--- src/rtl/mod5_serial_scheduler.sv ---
// Two-requester round-robin front end for a bit-serial MSB-first mod-5 residue engine.
// Optional per-requester job counters and starvation flag under MOD5_SCHED_STATS_EN.
module mod5_serial_scheduler #(
  parameter int W = 8
) (
  input  logic         clk,
  input  logic         reset,
  input  logic         req0_valid,
  input  logic [W-1:0] req0_data,
  output logic         req0_ready,
  input  logic         req1_valid,
  input  logic [W-1:0] req1_data,
  output logic         req1_ready,
  output logic         res_valid,
  output logic [2:0]   res_value,
  output logic         res_id,
  output logic         res_divisible,
  input  logic         res_ready,
  output logic         busy
`ifdef MOD5_SCHED_STATS_EN
  ,
  output logic [7:0]   jobs0,
  output logic [7:0]   jobs1,
  output logic         starve_flag
`endif
);

  localparam int IW = (W > 1) ? $clog2(W) : 1;

  typedef enum logic [1:0] {IDLE, SHIFT, DONE} state_t;

  state_t         r_state, w_next;
  logic           r_rr_ptr;
  logic           r_owner;
  logic [2:0]     r_residue;
  logic [W-1:0]   r_sreg;
  logic [IW-1:0]  r_idx;

  logic           w_grant;
  logic           w_hs0, w_hs1, w_hs;
  logic           w_res_hs;

  // {r, b} is 2r+b (at most 9), so a single conditional subtract keeps it in 0..4
  function automatic logic [2:0] f_step(input logic [2:0] r, input logic b);
    logic [3:0] t;
    t = {r, b};
    if (t >= 4'd5) t = t - 4'd5;
    return t[2:0];
  endfunction

  assign w_grant  = (req0_valid && req1_valid) ? r_rr_ptr : req1_valid;
  assign w_hs0    = req0_valid & req0_ready;
  assign w_hs1    = req1_valid & req1_ready;
  assign w_hs     = w_hs0 | w_hs1;
  assign w_res_hs = res_valid & res_ready;

  // state register
  always_ff @(posedge clk) begin
    if (reset) r_state <= IDLE;
    else       r_state <= w_next;
  end

  // next-state logic
  always_comb begin
    w_next = r_state;
    case (r_state)
      IDLE:    if (w_hs) w_next = SHIFT;
      SHIFT:   if (r_idx == '0) w_next = DONE;
      DONE:    if (res_ready) w_next = IDLE;
      default: w_next = IDLE;
    endcase
  end

  // output logic
  always_comb begin
    req0_ready = 1'b0;
    req1_ready = 1'b0;
    res_valid  = 1'b0;
    res_value  = 3'd0;
    res_id     = 1'b0;
    busy       = (r_state != IDLE);
    if (r_state == IDLE && !reset) begin
      req0_ready = req0_valid & ~w_grant;
      req1_ready = req1_valid &  w_grant;
    end
    if (r_state == DONE) begin
      res_valid = 1'b1;
      res_value = r_residue;
      res_id    = r_owner;
    end
  end

  assign res_divisible = res_valid & (res_value == 3'd0);

  always_ff @(posedge clk) begin
    if (reset) begin
      r_rr_ptr  <= 1'b0;
      r_owner   <= 1'b0;
      r_residue <= 3'd0;
      r_sreg    <= '0;
      r_idx     <= '0;
    end else begin
      case (r_state)
        IDLE: if (w_hs) begin
          r_sreg    <= w_hs1 ? req1_data : req0_data;
          r_owner   <= w_hs1;
          r_residue <= 3'd0;
          r_idx     <= IW'(W-1);
        end
        SHIFT: begin
          r_residue <= f_step(r_residue, r_sreg[W-1]);
          r_sreg    <= {r_sreg[W-2:0], 1'b0};
          r_idx     <= r_idx - 1'b1;
        end
        DONE: if (res_ready) r_rr_ptr <= ~r_owner;
        default: ;
      endcase
    end
  end

`ifdef MOD5_SCHED_STATS_EN
  localparam int STARVE_LIM = 2 * (W + 2);

  logic [7:0] r_jobs0, r_jobs1, r_wait0, r_wait1;
  logic       r_starve;
  logic       w_wait0, w_wait1;

  assign w_wait0 = req0_valid & ~w_hs0;
  assign w_wait1 = req1_valid & ~w_hs1;

  // wait counters saturate; the flag trips on the cycle that exceeds the limit
  always_ff @(posedge clk) begin
    if (reset) begin
      r_jobs0  <= 8'd0;
      r_jobs1  <= 8'd0;
      r_wait0  <= 8'd0;
      r_wait1  <= 8'd0;
      r_starve <= 1'b0;
    end else begin
      if (w_res_hs && !r_owner) r_jobs0 <= r_jobs0 + 8'd1;
      if (w_res_hs &&  r_owner) r_jobs1 <= r_jobs1 + 8'd1;
      r_wait0 <= !w_wait0 ? 8'd0 : (r_wait0 == 8'hFF) ? r_wait0 : r_wait0 + 8'd1;
      r_wait1 <= !w_wait1 ? 8'd0 : (r_wait1 == 8'hFF) ? r_wait1 : r_wait1 + 8'd1;
      if ((w_wait0 && r_wait0 >= 8'(STARVE_LIM)) || (w_wait1 && r_wait1 >= 8'(STARVE_LIM)))
        r_starve <= 1'b1;
    end
  end

  assign jobs0       = r_jobs0;
  assign jobs1       = r_jobs1;
  assign starve_flag = r_starve;
`endif

endmodule

--- config.mk ---
export PLATFORM = ihp-sg13g2
export DESIGN_NAME = mod5_serial_scheduler
export DESIGN_NICKNAME = d
export VERILOG_FILES = /design/src/rtl/mod5_serial_scheduler.sv
export SDC_FILE = /design/constraint.sdc
export NUM_CORES = 1
export LEC_CHECK = 0
export BUFFER_PORTS_ARGS = -buffer_cell sg13g2_buf_2
export CAP_MARGIN = 20
export CELL_PAD_IN_SITES_DETAIL_PLACEMENT = 0
export CELL_PAD_IN_SITES_GLOBAL_PLACEMENT = 1
export CORE_MARGIN = 24
export CORE_UTILIZATION = 37
export DETAILED_ROUTE_END_ITERATION = 6
export HOLD_SLACK_MARGIN = 0.08
export PLACE_DENSITY = 0.75
export SLEW_MARGIN = 20
export SYNTH_ARGS = -nofsm -noshare
export SYNTH_HDL_FRONTEND = slang
export SYNTH_SLANG_ARGS = --single-unit
--- constraint.sdc ---
create_clock -name clk -period 1 [get_ports clk]
set_input_delay 0 -clock clk [delete_from_list [all_inputs] [get_ports clk]]
set_output_delay 0 -clock clk [all_outputs]
set_load 0.01 [all_outputs]
# Word-level counts from Yosys, hierarchy flattened

Cells that the tools add are included.

$add $sub $neg: 2
$lt $le $gt $ge: 1
Eq/ne operators: 5
Mux-type cells: 18
Bitwise logic cells: 8
Reductions and logical operators: 12

Operators with widths:

| operator                                                                             | number |
|---|---|
| 8-bit 2-to-1 mux                                                                     | 2 |
| 8-bit one-hot mux with 2 select lines                                                | 1 |
| 3-bit 2-to-1 mux                                                                     | 4 |
| 3-bit one-hot mux with 2 select lines                                                | 2 |
| 3-bit zero test                                                                      | 2 |
| 2-bit 2-to-1 mux                                                                     | 3 |
| 2-bit != test (second input constant)                                                | 3 |
| 2-bit one-hot mux with 3 select lines                                                | 1 |
| 2-bit AND reduction                                                                  | 3 |
| 1-bit AND                                                                            | 5 |
| 1-bit 2-to-1 mux                                                                     | 5 |
| 4-bit by 3-bit greater-or-equal comparator with 1-bit output (second input constant) | 1 |
| 2-bit nonzero test                                                                   | 2 |
| 3-bit AND reduction                                                                  | 1 |
| 3-bit by 1-bit subtractor with 3-bit output (second input constant)                  | 1 |
| 3-bit subtractor (second input constant)                                             | 1 |
| 2-bit by 1-bit == test with 1-bit output (second input constant)                     | 1 |
| 2-bit == test (second input constant)                                                | 1 |
| 1-bit logical AND                                                                    | 2 |
| 2-bit zero test                                                                      | 1 |
| 1-bit inverter                                                                       | 2 |
| 1-bit zero test                                                                      | 1 |
| 1-bit OR                                                                             | 1 |

Flip-flop bits (word level): 18
Bits of input ports: 21
Word-level logic and storage cells: 52

# Longest topological paths before layout

Gate-level depths: netlist of run 1.

Depth in word-level cells: 9
Gate-level depth with buffers: 6
Gate-level depth less buffers: 4

# Worst setup path before layout of run 1

OpenSTA, ideal clock, no wires.

Path kind: reg-to-reg
Start: register r_state[1]
End: register r_sreg[0]
Setup time: 119 ps
Arrival: 845 ps
Required time: 881 ps
Path slack: 36 ps
Cell stages (with the launch flop): 7
Path buffers: 2
Clock period less this slack: 964 ps
Path through: dfrbpq_1 buf_8 nor3_2 and3_1 buf_8 mux2_1 a21o_1

Cells in the longest elaborated chain, start to end: 7
Elaborated cells between the ends (all ways): 14
Those cells by class: 2 x eq/ne; 5 x mux; 3 x bitwise; 4 x reduce/logical

RTL lines:

| item                                                                                | line    | text |
|---|---|---|
| from (decl)                                                                         | 32      | `state_t r_state, w_next;` |
| from (signal assigned)                                                              | 60      | `else r_state <= w_next;` |
| 2-bit zero test *                                                                   | 82      | `if (r_state == IDLE && !reset) begin` |
| 1-bit logical AND *                                                                 | 82      |  |
| 1-bit 2-to-1 mux *                                                                  | 82      |  |
| via req1_ready                                                                      | 13      | `output logic req1_ready,` |
| 1-bit AND *                                                                         | 53      | `assign w_hs1 = req1_valid & req1_ready;` |
| 8-bit 2-to-1 mux / 1-bit OR (equally long branches)                                 | 105, 54 |  |
| 8-bit 2-to-1 mux / 2-bit != test (equally long branches)                            | n/a     |  |
| 8-bit one-hot mux with 2 select lines / 2-bit AND reduction (equally long branches) | n/a     |  |
| to (signal assigned)                                                                | 105     | `r_sreg <= w_hs1 ? req1_data : req0_data;` |
| to (signal assigned)                                                                | 112     | `r_sreg <= {r_sreg[W-2:0], 1'b0};` |
| to (decl)                                                                           | 36      | `logic [W-1:0] r_sreg;` |

The timed path passes the listed nets; every way through them passes the cells marked *. The select of a mux whose other input is x is not followed.
A chain may end at the register's enable or synchronous reset.

# Final worst setup path of run 1

Start: register r_state[1]
End: register r_sreg[5]

Cells in the longest elaborated chain, start to end: 7
Elaborated cells between the ends (all ways): 14
Those cells by class: 2 x eq/ne; 5 x mux; 3 x bitwise; 4 x reduce/logical

RTL lines:

| item                                                                                | line |
|---|---|
| 2-bit zero test                                                                     | 82, 103 |
| 1-bit logical AND                                                                   | 82 |
| 1-bit 2-to-1 mux                                                                    | 82 |
| 1-bit AND (on tied branches)                                                        | 53, 52 |
| 8-bit 2-to-1 mux / 1-bit OR (equally long branches)                                 | 105, 54 |
| 8-bit 2-to-1 mux / 2-bit != test (equally long branches)                            | n/a |
| 8-bit one-hot mux with 2 select lines / 2-bit AND reduction (equally long branches) | n/a |

Parallel ways exist; a longest one is shown, timed or not. The select of a mux whose other input is x is not followed.

==> results of run 1 <==
worst min-delay path by stage:
stage	depth (start not counted)	slack, ns	startpoint	to
final	3	0.09	reset	r_rr_ptr
after global routing	3	0.09	reset	r_rr_ptr
after CTS	3	0.09	reset	r_rr_ptr
after detailed placement	3	0.19	res_ready	r_rr_ptr
after global placement	3	0.19	res_ready	r_rr_ptr
after floorplan	2	0.10	reset	req0_ready
state kept, by name, summed over array words and instances (netlist names):
name       flops
r_owner        1
r_residue      3
r_sreg         8
r_state        2
r_rr_ptr       1
r_idx          3
worst reg2reg max path, stage delays in order, from the launching register on:
cell      delay, ns
dfrbpq_2       0.20
nor3_2         0.10
and3_2         0.18
buf_8          0.09
mux2_1         0.16
o21ai_1        0.09
cell type report:
type | count | area [um^2]
clock inverter | 2 | 10.9
timing repair buffer | 53 | 490
sequential | 18 | 885
clock buffer | 5 | 72.6
inverter | 11 | 61.7
fill | 359 | 2630
tie | 18 | 131
multi-input combinational | 110 | 1090
power groups by stage:
stage                     sequential (mW)  combinational, mW  clock (mW)
after floorplan                      1.17              0.314           0
after CTS                            1.18              0.474       0.372
final                                1.18              0.499       0.357
after global placement               1.19              0.453           0
after detailed placement             1.19              0.465           0
after global routing                 1.19              0.564       0.412
timing repair:
action                                  CTS  global route
setup buffers                             0             2
hold buffers                              1             0
endpoints found under the setup margin    9            17
endpoints found under the hold margin     2             0
pin swaps                                 0             7
resized for setup                         4             9
logic make-up (layout without fill, tap and decap cells):
group	after synthesis	after routing
compound gates	40	40
flops	18	18
simple gates	62	62
buf+inv	17	71
mux	8	8
other cells	1	18
cells in the final DEF (no fill, tap or decap):
cell	n
nand4_1	1
nand3_1	2
buf_1	15
buf_2	35
tiehi	18
nor2_1	22
nand2b_1	5
a22oi_1	2
o21ai_1	21
buf_4	5
nor3_1	2
a21o_1	3
a21oi_1	12
or2_1	3
nor2b_2	2
dfrbpq_1	16
nor3_2	2
a221oi_1	1
nand3b_1	1
inv_1	12
inv_2	1
mux2_1	8
dlygate4sd3_1	1
or3_1	1
and3_2	1
nor2b_1	3
a21oi_2	1
and3_1	2
nor4_2	1
nand2_1	10
dfrbpq_2	2
nor4_1	1
and2_1	3
buf_8	2
routing by layer:
metal,wire length [um],part of all wire [%]
Metal3,2080,47
Metal2,2340,52
Metal5,0,0
Metal4,53,1.2
metrics by stage:
stage                     area [um^2]  utilization, %  hold WS [ns]
final                            2750            51.0        0.0900
after detailed placement         2580            47.9         0.192
after global routing             2750            51.0        0.0888
after floorplan                  2220               -         0.102
after global placement           2580            47.9         0.194
after CTS                        2690            50.1        0.0890
==> reports/results.txt, run 1 <==
run status - finished, final reports clean
number of max-cap violations - 0
nets - 238
Critical R2R Capture - r_sreg[5]
RSZ-0062 raised after global routing - true
Sequential Power Share - 58.0%
nature of the critical path startpoint - register
DR iter-0 viols - 73
max incr delay on CP - 0.20 ns
Final Max Tran Viols - 0
leakage power - 170 nW
Clk pwr share - 17.5%
CTS Sinks - 18
Yosys top cell by area - dfrbpq_1
maximum clock rate - 1.06 GHz
Final Hold Fails - 0
fin crit share - 94.1%
share of post-route cells with drive strength above 1 - 24.0%
Initial Utilization - 39.0%
global-route wire length before repair - 7.21 mm
combinational group share of total power - 24.5%
FF-to-FF path depth - 5
NetSw - 484 uW
Max stage delay cell, worst path - dfrbpq_2
final std cells w/o fill - 217
sum of buffers and inverters on the critical path - 1
Cell Area, Synth - 2100 um^2
synth top area cells - dfrbpq_1 (42%), o21ai_1 (9.1%), nor2_1 (7.6%)
final worst slack - 0.0590 ns
GR peak layer - Metal2
launching point of the worst reg2reg path - r_state[1]
DRT antenna net count - 0
Die Y - 123 um
actual slew at the worst max-slew pin - 0.183 ns
Slew HR - 92.7%
Worst EP required - 1.06 ns
Reg2Reg Setup Slack - 0.06 ns
buffer depth of the longest clock path - 2
drt wl/cell - 20.6 um
Syn Area/Cell - 14.4 um^2
Final min period - 0.941 ns
Worst-path clk slew - 0.04 ns
full die area - 15200 um^2
Yosys reg bits - 18
Metal3 Track Usage GR - 7.30%
Power Total - 2.04 mW
kind of end point of the critical path - register
post-synthesis xor/xnor area fraction - 0%
Via density - 5.18
port bufs - 29
total CTS buffers - 5
Pwr per Cell Area - 742 nW/um^2
internal power - 1.55 mW
worst slack at placement - -0.0283 ns
First-pass DRT Iterations - 4
Syn Inst Count - 146
cells along the critical path - nor3_2 > and3_2 > buf_8 > mux2_1 > o21ai_1
worst-skew pair later-pin latency - 0.19 ns
Final Skew - 0.00560 ns
Remaining DRCs - 0
Metal4 Use GR - 0%
Core Rows - 19
placed cells - 207
CP Depth - 5
initial antenna violation count - 0
largest family of logic cells by synthesized area - simple AND/OR/NAND/NOR gates
Synth top area share - 42.1%
root buffer cell - buf_4
HP Class - in2reg
largest net degree at the start of global routing - 9
final WL - 4.47 mm
post-synthesis sequential area ratio - 42.1%
GRT Util Overall - 4.20%
RD Place Congestion - 0.495
VDD IR max - 0.00502 V
Ports - 30
CTS tree - done
crit-path max FO - 6
simple-gate portion of the synthesized area - 25.7%
setup_tns - 0 ns
setup violation total in the final timing report - 0
max-fanout violation count - 0
Most used DFF post-synth - dfrbpq_1
Tap Cells - 0
Synth cell types - 27
yosys warns - 1
Area Overhead vs Synth - 31.0%
placed wire-length estimate - 3.63 mm
CP Launch Point - r_state[1]
Top delay family on crit path - simple AND/OR/NAND/NOR gates
gr ovfl total - 0
commonest cells in the netlist - nor2_1 (22), o21ai_1 (21), dfrbpq_1 (18)
crit path to - r_sreg[5]
DR vias - 1124
most common cell in the netlist - nor2_1
CP arrival - 1.00 ns
vias in the first global route - 1215
critical path class - reg2reg
mux contribution to synthesized area - 6.93%
Metal2 usage - 9.75%
core area - 5380 um^2
sw frac - 23.7%
diode count - 0
compound-cell area share of the yosys netlist - 18.3%
die width - 123 um
H-Tree Depth - 2
No activity file was read; power rests on OpenSTA's default activity.
==> run 2: changes to the inputs <==
Settings changed: CORE_ASPECT_RATIO from default to 1.2, CORE_UTILIZATION 37 to 41, PLACE_DENSITY 0.75 to 0.79.
Clock period 1 ns to 0.87 ns, I/O delays scaled along.
==> run 2 against run 1 <==
The flow now finishes with violations (negative setup slack). Routed wire length up 4.3%. Worst setup slack worse by 0.13 ns. Die area down 5.8%. Total power up 20%. Final area up 8.2%. Utilization up 9.6 points. Worst hold slack better by 0.0072 ns. Clock power up 19%. Largest cell class unchanged.
==> reports/results.txt, run 2 (synthesized netlist as in run 1, its figures left out) <==
run status - finished with violations
violated checks - negative setup slack
initial antenna violation count - 0
CP arrival - 1.01 ns
post-route cell area - 2970 um^2
crit-path max FO - 6
Final min period - 0.945 ns
gr ovfl total - 0
wire length on Metal3 - 1.79 mm
commonest non-fill, non-tap cells in the layout - buf_2 (37), nor2_1 (22), o21ai_1 (21)
hold slack - 0.0972 ns
biggest registers after layout - r_sreg x8, r_idx x3, r_residue x3
diode count - 0
vias in the first global route - 1210
Initial Utilization - 42.8%
Critical R2R Capture - r_sreg[2]
Die Y - 126 um
critical path class - reg2reg
Final Hold Fails - 0
drt wl/cell - 20.4 um
hold path depth - 3
RD Place Congestion - 0.521
max-fanout violation count - 0
actual slew at the worst max-slew pin - 0.161 ns
worst-skew pair later-pin latency - 0.19 ns
Pwr per Cell Area - 826 nW/um^2
Core Rows - 20
Metal2 WL - 2.76 mm
launching point of the worst reg2reg path - r_state[0]
DRT antenna net count - 0
VDD IR max - 0.00569 V
Reg with most FFs - r_sreg
global-route wire length before repair - 7.48 mm
H-Tree Depth - 2
Slew HR - 93.6%
nets - 250
placed cells - 213
final std cells w/o fill - 229
Metal4 WL - 115 um
Ports - 30
Final Skew - 0.00579 ns
Area Overhead vs Synth - 41.7%
DR vias - 1203
final WL - 4.67 mm
maximum clock rate - 1.06 GHz
die width - 113 um
Post-Place Cell Area - 2630 um^2
Reg2Reg Setup Slack - -0.08 ns
GRT Util Overall - 4.84%
final worst slack - -0.0754 ns
largest net degree at the start of global routing - 9
setup violation total in the final timing report - 18
HP Class - in2reg
nature of the critical path startpoint - register
fin crit share - 109%
port bufs - 29
First-pass DRT Iterations - 4
total CTS buffers - 5
Remaining DRCs - 0
Worst-path clk slew - 0.04 ns
CTS tree - done
Tap Cells - 0
kind of end point of the critical path - register
commonest non-fill, non-tap cell in the layout - buf_2
CTS Sinks - 18
DR iter-0 viols - 37
RSZ-0062 raised after global routing - true
core area - 4900 um^2
Largest register FFs - 8
endpoint of the worst hold path - r_sreg[0]
Filler cells - 292
FF-to-FF path depth - 5
min-delay src - req1_data[0]
Worst EP required - 0.93 ns
Final Max Tran Viols - 0
placed wire-length estimate - 3.66 mm
full die area - 14300 um^2
Power Total - 2.45 mW
Util after Layout - 60.6%
root buffer cell - buf_4
leakage power - 135 nW
Via density - 5.25
share of post-route cells with drive strength above 1 - 29.3%
buffer depth of the longest clock path - 2
number of max-cap violations - 0
[run 2: cell count changes in the layout (fill, tap and decap cells not counted), sizes merged]
cell,change
buf,+10
dlygate4sd3,+2
[run 2: final cells by class]
type,count,area (um^2),share of cell area [%]
flip-flops and latches,18,885,29.8
clock buffers,5,72.6,2.44
multi-input cells,110,1140,38.2
tie cells,18,131,4.40
repair buffers,65,671,22.6
clock inverters,2,10.9,0.367
inverters,11,63.5,2.14
[run 2: worst max-delay path, cell delays in order, from the launching register on]
cell	delay [ns]
dfrbpq_2	0.20
nor3_2	0.10
and3_2	0.18
buf_8	0.09
mux2_1	0.15
o21ai_1	0.09
[run 2: what timing repair did]
item	in CTS	in global routing
hold buffers	3	0
endpoints found under the setup margin	20	22
resized for setup	14	14
setup buffers	4	3
pin swaps	3	6
hold endpoints to repair	3	0
[run 2: metrics by stage]
stage	setup WS, ns	TNS (ns)
4_1_cts	-0.0871	-0.666
5_1_grt	-0.112	-1.77
3_5_place_dp	-0.126	-1.04
3_3_place_gp	-0.0844	-0.649
2_1_floorplan	-0.0619	-0.340
6_report	-0.0754	-0.706
[run 2: report_power, final]
part           switching [mW]  internal, mW
sequential             0.0590          1.29
clock                   0.208         0.218
combinational           0.326         0.351
total                   0.593          1.86
[run 2: metal layers]
layer / part of all wire, % / up-vias / GRT usage, %
Metal1: - / 659 / -
Metal2: 59 / 525 / 13.3
Metal3: 38 / 19 / 6.77
Metal4: 2.5 / 0 / 0
Metal5: 0 / - / 0
[run 2: worst max-delay path by stage]
stage	from	end	slack, ns	cells after the start
finish	r_state[0]	r_sreg[2]	-0.08	5
global route	r_state[0]	r_sreg[2]	-0.11	5
floorplan	r_state[1]	r_sreg[0]	-0.06	6
detailed placement	r_state[0]	r_sreg[7]	-0.13	5
global placement	r_state[0]	r_sreg[5]	-0.08	5
CTS	r_state[0]	r_sreg[2]	-0.09	5
